## src/rtl/spram_arbiter.sv

```systemverilog
// Two-port round-robin arbiter/sequencer in front of a single-port 32-bit SPRAM.
// Define SPRAM_ARB_RMW_EN to turn partial-mask stores into read-modify-write sequences.
`timescale 1ns/1ps
module spram_arbiter #(
  parameter int ADDR_W = 15
) (
  input  logic              clk,
  input  logic              rst,
  input  logic              a_rd_en,
  input  logic [ADDR_W-1:0] a_addr,
  output logic              a_gnt,
  output logic [31:0]       a_rd_data,
  output logic              a_rd_valid,
  input  logic              b_rd_en,
  input  logic              b_wr_en,
  input  logic [ADDR_W-1:0] b_addr,
  input  logic [31:0]       b_wr_data,
  input  logic [3:0]        b_wr_mask,
  output logic              b_gnt,
  output logic [31:0]       b_rd_data,
  output logic              b_rd_valid,
  output logic              b_wr_done,
  output logic              mem_rd_en,
  output logic              mem_wr_en,
  output logic [ADDR_W-1:0] mem_addr,
  output logic [31:0]       mem_wr_data,
  input  logic [31:0]       mem_rd_data,
  input  logic              mem_rd_valid
);

  logic last_reg;     // 0: A granted last, 1: B granted last
  logic owner_reg;    // 0: A, 1: B
  logic pend_reg;     // a port read was issued last cycle
  logic done_reg;
  logic req_a, req_b, pick_b, in_idle;
  logic wr_full, wr_partial;

  assign req_a  = a_rd_en;
  assign req_b  = b_rd_en | b_wr_en;
  assign pick_b = req_b & (~req_a | ~last_reg);

`ifdef SPRAM_ARB_RMW_EN
  typedef enum logic [1:0] {IDLE, RMW_RD, RMW_WR} state_t;
  state_t            state_reg;
  logic [ADDR_W-1:0] rmw_addr_reg;
  logic [31:0]       rmw_data_reg;
  logic [3:0]        rmw_mask_reg;
  logic [31:0]       merged;

  assign in_idle    = (state_reg == IDLE) & ~rst;
  assign wr_full    = (b_wr_mask == 4'hF);
  assign wr_partial = (b_wr_mask != 4'hF) & (b_wr_mask != 4'h0);

  for (genvar gi = 0; gi < 4; gi++) begin : g_merge
    assign merged[8*gi+7:8*gi] = rmw_mask_reg[gi] ? rmw_data_reg[8*gi+7:8*gi]
                                                   : mem_rd_data[8*gi+7:8*gi];
  end
`else
  logic unused_mask;
  assign unused_mask = ^b_wr_mask;
  assign in_idle     = ~rst;
  assign wr_full     = 1'b1;
  assign wr_partial  = 1'b0;
`endif

  assign a_gnt = in_idle & req_a & ~pick_b;
  assign b_gnt = in_idle & pick_b;

  always_comb begin
    mem_rd_en   = 1'b0;
    mem_wr_en   = 1'b0;
    mem_addr    = a_addr;
    mem_wr_data = b_wr_data;
    if (a_gnt) begin
      mem_rd_en = 1'b1;
    end else if (b_gnt) begin
      mem_addr = b_addr;
      if (b_rd_en)         mem_rd_en = 1'b1;
      else if (wr_full)    mem_wr_en = 1'b1;
      else if (wr_partial) mem_rd_en = 1'b1;  // fetch old word for the merge
    end
`ifdef SPRAM_ARB_RMW_EN
    if (state_reg == RMW_RD && !rst) begin
      mem_wr_en   = 1'b1;
      mem_addr    = rmw_addr_reg;
      mem_wr_data = merged;
    end
`endif
  end

  // Only port reads set pend_reg, so RMW fetches never surface as read data.
  assign a_rd_data  = mem_rd_data;
  assign b_rd_data  = mem_rd_data;
  assign a_rd_valid = mem_rd_valid & pend_reg & ~owner_reg & ~rst;
  assign b_rd_valid = mem_rd_valid & pend_reg & owner_reg & ~rst;
  assign b_wr_done  = done_reg;

  always_ff @(posedge clk) begin
    if (rst) begin
      last_reg  <= 1'b1;
      owner_reg <= 1'b0;
      pend_reg  <= 1'b0;
      done_reg  <= 1'b0;
`ifdef SPRAM_ARB_RMW_EN
      state_reg    <= IDLE;
      rmw_addr_reg <= '0;
      rmw_data_reg <= '0;
      rmw_mask_reg <= '0;
`endif
    end else begin
      pend_reg <= a_gnt | (b_gnt & b_rd_en);
      done_reg <= b_gnt & b_wr_en & ~wr_partial;
      if (a_gnt) begin
        last_reg  <= 1'b0;
        owner_reg <= 1'b0;
      end else if (b_gnt) begin
        last_reg <= 1'b1;
        if (b_rd_en) owner_reg <= 1'b1;
      end
`ifdef SPRAM_ARB_RMW_EN
      case (state_reg)
        IDLE: begin
          if (b_gnt && b_wr_en && wr_partial) begin
            state_reg    <= RMW_RD;
            rmw_addr_reg <= b_addr;
            rmw_data_reg <= b_wr_data;
            rmw_mask_reg <= b_wr_mask;
          end
        end
        RMW_RD: begin
          state_reg <= RMW_WR;
          done_reg  <= 1'b1;
        end
        default: state_reg <= IDLE;
      endcase
`endif
    end
  end

endmodule
```

## config.mk

```make
export PLATFORM = ihp-sg13g2
export DESIGN_NAME = spram_arbiter
export DESIGN_NICKNAME = d
export VERILOG_FILES = /design/src/rtl/spram_arbiter.sv
export SDC_FILE = /design/constraint.sdc
export NUM_CORES = 1
export LEC_CHECK = 0
export BUFFER_PORTS_ARGS = -buffer_cell sg13g2_buf_2
export CORE_MARGIN = 25
export CORE_UTILIZATION = 25
export CTS_BUF_LIST = sg13g2_buf_4
export DETAILED_ROUTE_END_ITERATION = 8
export PLACE_DENSITY_LB_ADDON = 0.12
export SLEW_MARGIN = 20
export SYNTH_ARGS = -nofsm -noshare
export SYNTH_HDL_FRONTEND = slang
export SYNTH_SLANG_ARGS = --single-unit
```

## constraint.sdc

```tcl
create_clock -name clk -period 0.9 [get_ports clk]
set_input_delay 0.09 -clock clk [delete_from_list [all_inputs] [get_ports clk]]
set_output_delay 0.09 -clock clk [all_outputs]
set_load 0.03 [all_outputs]
```

# After elaboration in Yosys (flattened, before gate mapping)
# Cells that the tools add are included.
# op_classes
addsub,0
mul,0
div,0
magnitude_cmp,0
eq_ne,0
n_shift,0
mux,10
bitwise_logic,19
n_reduce_logical,3
# ops
operator,count
15-bit 2-to-1 mux,2
1-bit AND,11
1-bit 2-to-1 mux,8
1-bit NOT,5
1-bit bitwise OR,3
2-bit AND reduction,1
2-bit nonzero test,1
2-bit OR reduction,1
# totals
regBits,4
latch_bits,0
mem_bits_rw,0
mem_bits_ro,0
memories,0

# Longest topological paths before layout
# Gate-level depths: netlist of the first run.
# depth
ltp_word,6
depth_mapped,5
mapped_depth_nobuf,3

# Worst setup path after synthesis of the first run
# Ideal clock, no wire load.
# synth_path
path_type,register to output
start,register last_reg
end,output mem_wr_en
arrival_time_ns,0.715
required_ns,0.810
setup_slack_ns,0.095
path_stages_with_launch,6
n_path_buf,2
cell_sequence,dfrbpq_1 a21oi_2 nand2b_2 buf_8 buf_16 nor2_1
# synth_between
elab_chain_cells,6
# synth_lines
element,line_no,source
from (decl),31,logic last_reg;
from (signal assigned),100,last_reg <= 1'b1;
from (signal assigned),114,last_reg <= 1'b0;
from (signal assigned),117,last_reg <= 1'b1;
1-bit NOT *,40,assign pick_b = req_b & (~req_a | ~last_reg);
1-bit bitwise OR *,40,
1-bit AND *,40,
1-bit AND or 1-bit NOT (tied branches),"67, 66",
1-bit 2-to-1 mux or 1-bit AND (tied branches),"76, 66",
1-bit 2-to-1 mux *,74,if (a_gnt) begin
to (decl),24,"output logic mem_wr_en,"
# Every way passes the cells marked *; elsewhere a longest branch is shown, timed or not.

# Worst setup path in the final report of the first run
# layout_path
start,register last_reg
end,output mem_addr[10]
# layout_between
elab_chain_cells,6
# layout_lines
element,line_no,source
1-bit NOT *,40,
1-bit bitwise OR *,40,
1-bit AND *,40,
1-bit AND or 1-bit NOT (tied branches),"67, 66",
15-bit 2-to-1 mux or 1-bit AND (tied branches),"76, 66",
15-bit 2-to-1 mux *,74,
to (decl),25,"output logic [ADDR_W-1:0] mem_addr,"
# Marks and branches as above.

==> flow_metrics.py, run 1 <==
metrics = {
    "outcome": {
        "status": "complete, but fails checks",
        "violations": "setup timing",
    },
    "sta": {
        "clock.fmax_mhz": 1050,
        "rsz0062_at_grt": "yes",
        "hold_ws_ns": 0.101,
        "finalSetupViolCount": 15,
        "slew_violations": 0,
        "post-route-min-period_ns": 0.949,
        "period_share_pct": 105,
        "relSlewSlack_pct": 95.4,
        "hold_viol": 0,
        "fin_skew_ns": 0.000451,
        "worst_slack_ns": -0.0487,
        "worst_slew_pin_slew_ns": 0.115,
        "fanout_violations": 0,
    },
    "logic_synthesis": {
        "ys_types": 19,
        "synthTopCellsByArea": "buf_1 48%, dfrbpq_1 13%, mux2_2 11%, mux2_1 10%, buf_16 3.1%",
        "yosys.area_share.simple_pct": 8.36,
        "yosys.area_share.xor_xnor_pct": 0,
        "ys_seq_elements": 4,
        "ys.flop_type": "dfrbpq_1",
        "synth_comb_area_leader": "buffers and inverters",
        "yosysMostFrequentCell": "buf_1",
        "netlist.area_leader.share_pct": 47.9,
        "synth_common_cells": "96 x buf_1, 8 x mux2_1, 8 x mux2_2, 4 x dfrbpq_1, 4 x nand2_1",
        "synth_cells": 140,
        "synth_area_leader_cell": "buf_1",
        "synth.mux.area_fraction_pct": 21.0,
        "synth_compound_area_share_pct": 2.87,
        "syn_area_sq_um": 1450,
        "synth-seq-area-share_pct": 13.5,
        "synth_area_per_cell_sq_um": 10.4,
        "synth_warnings": 1,
    },
    "setup_path": {
        "r2r-end": "pend_reg",
        "r2r-start": "last_reg",
        "crit_type": "flip-flop to output pin",
        "r2r_cells": 4,
        "crit_arrival_ns": 0.86,
        "startpoint_type": "flip-flop",
        "cp.required_ns": 0.81,
        "crit_path_max_fanout": 8,
        "rrSetupSlack_ns": 0.28,
        "cp-end-kind": "output pin",
    },
    "die": {
        "fp.dieH_um": 126,
        "tap_cells": 0,
        "die-area_sq_um": 15900,
        "rows": 19,
        "floorplan.initialDensity_pct": 26.9,
        "die_w_um": 126,
        "io_pins": 222,
        "core_sq_um": 5410,
    },
    "clocking": {
        "clock_latency_ns": 0.15,
        "clock_path_buffers": 2,
        "htree_num_levels": 1,
        "cts_made_buffers": 3,
        "clock-root-buffer": "buf_4",
        "clk_pin_slew_worst_paths_ns": 0.03,
        "cts_tree": "done",
        "cts.sinks": 4,
    },
    "worst_hold_path": {
        "min_from": "b_wr_en",
        "hold_class": "primary input to flip-flop",
        "hold_depth": 2,
        "hold_end": "b_wr_done",
    },
    "routing": {
        "ant_nets": 0,
        "avgRoutedWirePerCell_um": 38.4,
        "viasPerCell": 5.39,
        "num_vias": 593,
        "wl_um": 4220,
        "drt_iter0_drc": 18,
        "drc_errors": 0,
        "firstDrtPassIters": 3,
    },
    "placement": {
        "dpl_worst_slack_ns": 0.0301,
        "dp_hpwl_um": 3800,
        "numPortBuffers": 57,
        "place_congestion": 0.620,
    },
    "global_route": {
        "grt_overflow": 0,
        "grt_start_max_net_pins": 9,
        "grt_pass1_vias": 643,
        "grtUsageTotal_pct": 3.40,
        "antenna_found_initial": 0,
        "grt_first_pass_wirelength_um": 5470,
    },
    "cells_and_area": {
        "n_fill_cell": 383,
        "final_nets": 216,
        "diodes": 0,
        "drive_gt1_share_pct": 69.1,
        "area_growth_pct": 9.61,
    },
    "power_and_ir_drop": {
        "ir_drop_v": 0.00454,
        "leakagePower_nw": 252,
        "p_per_area_nw_per_um2": 502,
        "total_power_w": 0.000800,
    },
    "flow_run": {
        "maxCapViolCount": 0,
    },
}
==> stage by stage <==
step | instances | cell area, sq um | util (%) | setup TNS [ns]
floorplan | 143 | 1480 | - | 0
global placement | 105 | 1280 | 23.7 | 0
detailed placement | 105 | 1280 | 23.7 | 0
CTS | 112 | 1590 | 29.4 | -0.936
global route | 110 | 1590 | 29.4 | -1.66
finish | 110 | 1590 | 29.4 | -0.602
==> critical path, cell delays in order (launching register included) <==
cell and delay, ns:
dfrbpq_2 0.18, a21oi_2 0.07, nand2b_2 0.09, buf_8 0.11, mux2_1 0.16, buf_8 0.09
==> logic make-up (layout without fill, tap and decap cells) <==
logic type	count (synthesis)	in the layout
other	1	4
buffers and inverters	101	68
muxes	16	16
DFF	4	4
AOI/OAI and AO/OA	4	4
and+or+nand+nor	14	14
==> layout make-up <==
type                            count  area [sq um]  share of cell area, %
Clock buffer                        3          43.5                   2.73
Inverter                            3          18.1                   1.14
Multi-Input combinational cell     34           472                   29.6
Sequential cell                     4           198                   12.4
Tie cell                            4          29.0                   1.82
Timing Repair Buffer               62           833                   52.3
==> where the power goes <==
group / switching [W] / total (W) / internal [W]
Combinational: 0.000158 / 0.000379 / 0.000221
Clock: 0.0000457 / 0.000167 / 0.000121
Sequential: 0.00000321 / 0.000254 / 0.000251
==> placed cells by master, fill, tap and decap left out, drive strengths merged <==
cell type,n
nor3,2
a21oi,2
tiehi,4
nand2,4
dfrbpq,4
and2,1
buf,65
nor2b,1
inv,3
mux2,16
nand2b,2
nor2,4
o21ai,2
==> per-layer routing <==
metal	vias to the layer above	wire, um	track usage, %
Metal4	0	37	0.234
Metal1	281	-	-
Metal2	293	2330	7.85
Metal3	19	1850	5.77
Metal5	-	0	0
==> how the worst max path moves through the flow <==
stage,from,to,slack (ns),cells past startpoint
after global placement,b_rd_en,mem_addr[3],0.05,6
after global routing,last_reg,mem_addr[9],-0.12,5
after CTS,last_reg,mem_addr[10],-0.07,5
final,last_reg,mem_addr[10],-0.05,5
after floorplan,last_reg,mem_wr_en,0.09,5
after detailed placement,b_rd_en,mem_addr[3],0.03,6
==> what timing repair did <==
item	4_1_cts	5_1_grt
resized for setup	35	2
setup buffers	4	1
pin swaps	1	1
hold buffers	0	0
endpoints found under the setup margin	17	18
No activity file was read; power rests on OpenSTA's default activity.
==> inputs of run 2 (changes only) <==
- CELL_PAD_IN_SITES_DETAIL_PLACEMENT: not set -> 1
- CELL_PAD_IN_SITES_GLOBAL_PLACEMENT: not set -> 1
- CORE_UTILIZATION: 25 -> 13
==> run 2 against run 1 <==
  * The flow still finishes with violations (setup timing)
  * Final cell count grew 3.6%
  * Die area grew 52%
  * Non-clock buffer count grew 4
  * Routed wire length grew 6.1%
  * Combinational power shrank 2%
  * Register-to-register slack lost 0.02 ns
  * Core utilization shrank 15 points
  * Sequential share of layout area is the same
  * Setup slack lost 0.015 ns
  * Hold slack gained 0.018 ns
  * Critical endpoint unchanged
==> flow_metrics.py, run 2 (synthesis results as in run 1) <==
metrics = {
    "clocking": {
        "cts.sinks": 4,
        "clock_path_buffers": 2,
        "cts_tree": "done",
        "clock_latency_ns": 0.15,
        "clk_pin_slew_worst_paths_ns": 0.03,
        "clock-root-buffer": "buf_4",
        "cts_hold_buf": 0,
        "htree_num_levels": 1,
        "cts_made_buffers": 3,
    },
    "placement": {
        "place_congestion": 0.539,
        "dp_hpwl_um": 4200,
        "dpl_worst_slack_ns": 0.0130,
        "numPortBuffers": 57,
    },
    "die": {
        "tap_cells": 0,
        "rows": 27,
        "die_w_um": 156,
        "io_pins": 222,
        "fp.dieH_um": 156,
        "die-area_sq_um": 24300,
        "floorplan.initialDensity_pct": 13.5,
        "core_sq_um": 10700,
    },
    "sta": {
        "fin_skew_ns": 0.000614,
        "clock.fmax_mhz": 1040,
        "relSlewSlack_pct": 95.1,
        "hold_viol": 0,
        "period_share_pct": 107,
        "slew_violations": 0,
        "worst_slack_ns": -0.0636,
        "rsz0062_at_grt": "yes",
        "fanout_violations": 0,
        "worst_slew_pin_slew_ns": 0.122,
        "post-route-min-period_ns": 0.964,
        "setup_tns_ns": -0.768,
        "finalSetupViolCount": 15,
    },
    "power_and_ir_drop": {
        "leakagePower_nw": 572,
        "power_frac_comb_pct": 47.0,
        "clockPowerShare_pct": 21.1,
        "swShare_pct": 25.7,
        "internal_power_w": 0.000590,
        "power_frac_seq_pct": 32.0,
        "ir_drop_v": 0.00329,
        "p_per_area_nw_per_um2": 499,
        "p_sw_w": 0.000204,
    },
    "routing": {
        "wl_metal4_um": 94,
        "viasPerCell": 5.39,
        "num_vias": 614,
        "wl_um": 4480,
        "metal2_length_um": 2280,
        "firstDrtPassIters": 2,
        "ant_nets": 0,
        "avgRoutedWirePerCell_um": 39.3,
        "drc_errors": 0,
        "dr_wl_metal3_um": 2100,
        "drt_iter0_drc": 17,
    },
    "setup_path": {
        "crit_path_max_fanout": 8,
        "cp-end-kind": "output pin",
        "cp.required_ns": 0.81,
        "crit_type": "flip-flop to output pin",
        "crit_arrival_ns": 0.87,
        "startpoint_type": "flip-flop",
    },
    "outcome": {
        "violations": "setup timing",
        "status": "complete, but fails checks",
    },
    "cells_and_area": {
        "final_nets": 220,
        "final_cell_mix": "41 x buf_2, 17 x buf_8, 8 x mux2_1, 8 x mux2_2, 7 x buf_1",
        "diodes": 0,
        "drive_gt1_share_pct": 64.9,
        "final_common_cell": "buf_2",
        "area_growth_pct": 9.61,
    },
    "global_route": {
        "grt_first_pass_wirelength_um": 5940,
        "antenna_found_initial": 0,
        "grtUsageTotal_pct": 2.39,
        "grt_start_max_net_pins": 9,
        "grt_overflow": 0,
        "grt_pass1_vias": 688,
    },
    "worst_hold_path": {
        "hold_class": "primary input to flip-flop",
    },
    "flow_run": {
        "maxCapViolCount": 0,
    },
}
==> run 2: cell types whose count changed in the layout (fill, tap and decap cells not counted), sizes merged <==
| cell | delta |
|---|---|
| buf | +4 |
==> run 2: timing repair <==
| action | CTS | global route |
|---|---|---|
| gates resized for setup | 32 | 1 |
| endpoints found under the setup margin | 15 | 18 |
| endpoints found under the hold margin | 0 | 0 |
| setup buffers | 1 | 0 |
==> run 2: worst max-delay path, cell delays in order, from the launching register on <==
cell and delay (ns):
dfrbpq_2 0.19, a21oi_2 0.07, nand2b_2 0.10, buf_8 0.11
mux2_1 0.16, buf_8 0.09
==> run 2: power by group through the flow <==
| stage | combinational, W | sequential [W] | clock, W |
|---|---|---|---|
| 6_report | 0.000373 | 0.000254 | 0.000167 |
| 5_1_grt | 0.000399 | 0.000255 | 0.000190 |
| 4_1_cts | 0.000380 | 0.000254 | 0.000173 |
| 3_5_place_dp | 0.000291 | 0.000255 | 0 |
| 3_3_place_gp | 0.000292 | 0.000255 | 0 |
| 2_1_floorplan | 0.000462 | 0.000256 | 0 |
==> run 2: layout make-up <==
type,instances,area [sq um]
timing repair buffer,66,838
sequential,4,198
inverter,3,16.3
tie,4,29.0
multi-input combinational,34,468
fill,844,9140
clock buffer,3,43.5
==> run 2: per-stage QoR <==
stage | instance area [sq um] | power, W | hold WS (ns) | std cells | util, %
after floorplan | 1480 | 0.000719 | 0.177 | 143 | -
after global placement | 1310 | 0.000547 | 0.180 | 110 | 12.2
after detailed placement | 1310 | 0.000546 | 0.180 | 110 | 12.2
after CTS | 1590 | 0.000807 | 0.121 | 114 | 14.8
after global routing | 1590 | 0.000844 | 0.123 | 114 | 14.8
final | 1590 | 0.000794 | 0.119 | 114 | 14.8
==> run 2: final timing paths <==
check            start      endpoint  slack (ns)  cells after the start
max reg2reg   last_reg      pend_reg        0.26                      4
max           last_reg  mem_addr[10]       -0.06                      5
min            b_wr_en     b_wr_done        0.12                      2
min reg2reg  owner_reg     owner_reg        0.33                      2
==> run 2: routing by layer <==
metal | vias to the layer above | track usage (%) | share of wire [%]
Metal4 | 0 | 0.265 | 2.1
Metal5 | - | 0 | 0
Metal2 | 300 | 5.37 | 51
Metal1 | 289 | - | -
Metal3 | 25 | 4.07 | 47
==> inputs of run 3 (changes only) <==
- MAX_ROUTING_LAYER: not set -> Metal4
==> run 3 against run 2 <==
  * The run still ends with setup timing unresolved
  * Global-route usage rose by 0.94 points
  * Clock power barely moved
  * Core utilization did not move
  * Power about the same
  * Non-clock buffer count stayed put
  * Flip-flop and latch count unchanged
  * Via count unchanged
  * Clock-buffer cell count unchanged
  * Hold slack hardly changed
  * Register-to-register slack about the same
  * Critical path type unchanged
==> flow_metrics.py, run 3 (synthesis results as in run 1) <==
metrics = {
    "outcome": {
        "status": "complete, but fails checks",
        "violations": "setup timing",
    },
    "die": {
        "io_pins": 222,
        "die_w_um": 156,
        "core_sq_um": 10700,
        "tap_cells": 0,
        "fp.dieH_um": 156,
        "rows": 27,
        "die-area_sq_um": 24300,
        "floorplan.initialDensity_pct": 13.5,
    },
    "setup_path": {
        "crit_type": "flip-flop to output pin",
        "rrSetupSlack_ns": 0.25,
        "r2r-end": "pend_reg",
        "crit_slowest_cell": "dfrbpq_2",
        "startpoint_type": "flip-flop",
        "crit_arrival_ns": 0.88,
        "crit_path_max_fanout": 8,
        "cp-end-kind": "output pin",
        "critPathTopFamily": "buffers and inverters",
        "critPathMaxStageDelay_ns": 0.19,
        "cp.required_ns": 0.81,
        "cpMostUsedCell": "buf_8",
        "r2r-start": "last_reg",
        "crit_chain": "a21oi_2 -> nand2b_2 -> buf_8 -> mux2_1 -> buf_8",
        "worst-path-buf-inv": 2,
        "r2r_cells": 4,
    },
    "routing": {
        "wl_um": 4480,
        "wl_metal4_um": 94,
        "drt_iter0_drc": 9,
        "drc_errors": 0,
        "metal2_length_um": 2280,
        "ant_nets": 0,
        "viasPerCell": 5.39,
        "firstDrtPassIters": 2,
        "num_vias": 614,
        "avgRoutedWirePerCell_um": 39.3,
        "dr_wl_metal3_um": 2100,
    },
    "cells_and_area": {
        "final_cells": 114,
        "multiInputGateArea_sq_um": 468,
        "final_common_cell": "buf_2",
        "final_cell_area_sq_um": 1590,
        "final_nets": 220,
        "fin_util_pct": 14.8,
        "drive_gt1_share_pct": 64.9,
        "ff_latch_area_sq_um": 198,
        "area_growth_pct": 9.61,
        "final_cell_mix": "41 x buf_2, 17 x buf_8, 8 x mux2_1, 8 x mux2_2, 7 x buf_1",
        "diodes": 0,
        "n_fill_cell": 844,
    },
    "placement": {
        "dpl_cell_area_sq_um": 1310,
        "place_congestion": 0.670,
        "dp_hpwl_um": 4200,
        "dp_cells": 110,
        "numPortBuffers": 57,
    },
    "sta": {
        "worst_slew_pin_slew_ns": 0.122,
        "fin_skew_ns": 0.000637,
        "post-route-min-period_ns": 0.965,
        "clock.fmax_mhz": 1040,
        "setup_tns_ns": -0.762,
        "worst_slack_ns": -0.0650,
        "hold_ws_ns": 0.120,
        "fanout_violations": 0,
        "rsz0062_at_grt": "yes",
        "period_share_pct": 107,
        "finalSetupViolCount": 15,
        "hold_viol": 0,
        "slew_violations": 0,
        "relSlewSlack_pct": 95.1,
    },
    "global_route": {
        "grtUsageTotal_pct": 3.33,
        "grt_first_pass_wirelength_um": 5980,
        "grt_pass1_vias": 688,
        "grt_overflow": 0,
        "grt_start_max_net_pins": 9,
        "antenna_found_initial": 0,
    },
    "clocking": {
        "clock_path_buffers": 2,
        "cts_tree": "done",
        "cts_made_buffers": 3,
        "cts_hold_buf": 0,
        "clock_latency_ns": 0.15,
        "htree_num_levels": 1,
        "clk_pin_slew_worst_paths_ns": 0.03,
        "clock-root-buffer": "buf_4",
        "cts.sinks": 4,
    },
    "worst_hold_path": {
        "hold_end": "b_wr_done",
        "hold_depth": 2,
        "min_from": "b_wr_en",
        "hold_class": "primary input to flip-flop",
    },
    "power_and_ir_drop": {
        "internal_power_w": 0.000590,
        "ir_drop_v": 0.00329,
        "clockPowerShare_pct": 21.0,
        "p_sw_w": 0.000204,
        "p_per_area_nw_per_um2": 499,
        "power_frac_comb_pct": 47.0,
        "power_frac_seq_pct": 32.0,
        "leakagePower_nw": 572,
        "swShare_pct": 25.6,
    },
    "flow_run": {
        "maxCapViolCount": 0,
    },
}
==> run 3: cell counts in the layout (fill, tap and decap cells not counted) <==
No cell type changed its count.
==> run 3: area by class of cell <==
cell class	count	area share [%]
tie	4	1.82
timing repair buffer	66	52.6
multi-input combinational	34	29.4
inverter	3	1.03
sequential	4	12.4
clock buffer	3	2.73
==> run 3: per-stage QoR <==
stage | total power [W] | worst slack [ns]
floorplan | 0.000719 | 0.0947
global placement | 0.000547 | 0.0112
detailed placement | 0.000546 | 0.0130
CTS | 0.000807 | -0.0923
global route | 0.000846 | -0.147
finish | 0.000794 | -0.0650
==> run 3: repair_timing <==
item,in CTS,in global routing
gates resized for setup,32,1
pin swaps,0,0
setup buffers,1,0
setup endpoints to repair,15,18
==> run 3: worst max path at each step <==
stage                         from           end  slack, ns  cells past startpoint
after floorplan           last_reg     mem_wr_en       0.09                      5
after global placement     b_wr_en   mem_addr[4]       0.01                      6
after detailed placement   b_wr_en   mem_addr[4]       0.01                      6
after CTS                 last_reg  mem_addr[10]      -0.09                      5
after global routing      last_reg  mem_addr[10]      -0.15                      5
final                     last_reg  mem_addr[10]      -0.07                      5
==> run 3: layer usage <==
layer	part of all wire [%]	global-route usage (%)
Metal5	0	-
Metal4	2.1	0.265
Metal3	47	4.07
Metal2	51	5.43
==> run 3: power by group through the flow <==
| stage | registers (W) | logic, W | clock network (W) |
|---|---|---|---|
| final | 0.000254 | 0.000374 | 0.000167 |
| after global routing | 0.000255 | 0.000399 | 0.000192 |
| after CTS | 0.000254 | 0.000380 | 0.000173 |
| after detailed placement | 0.000255 | 0.000291 | 0 |
| after floorplan | 0.000256 | 0.000462 | 0 |
| after global placement | 0.000255 | 0.000292 | 0 |
==> run 3: worst register-to-register path: cells and delay by family, from the launching register on <==
kind	cells	stage delay (ns)
AND/OR/NAND/NOR	1	0.08
AO/OA/AOI/OAI	2	0.13
buffers and inverters	1	0.11
flip-flops	1	0.19
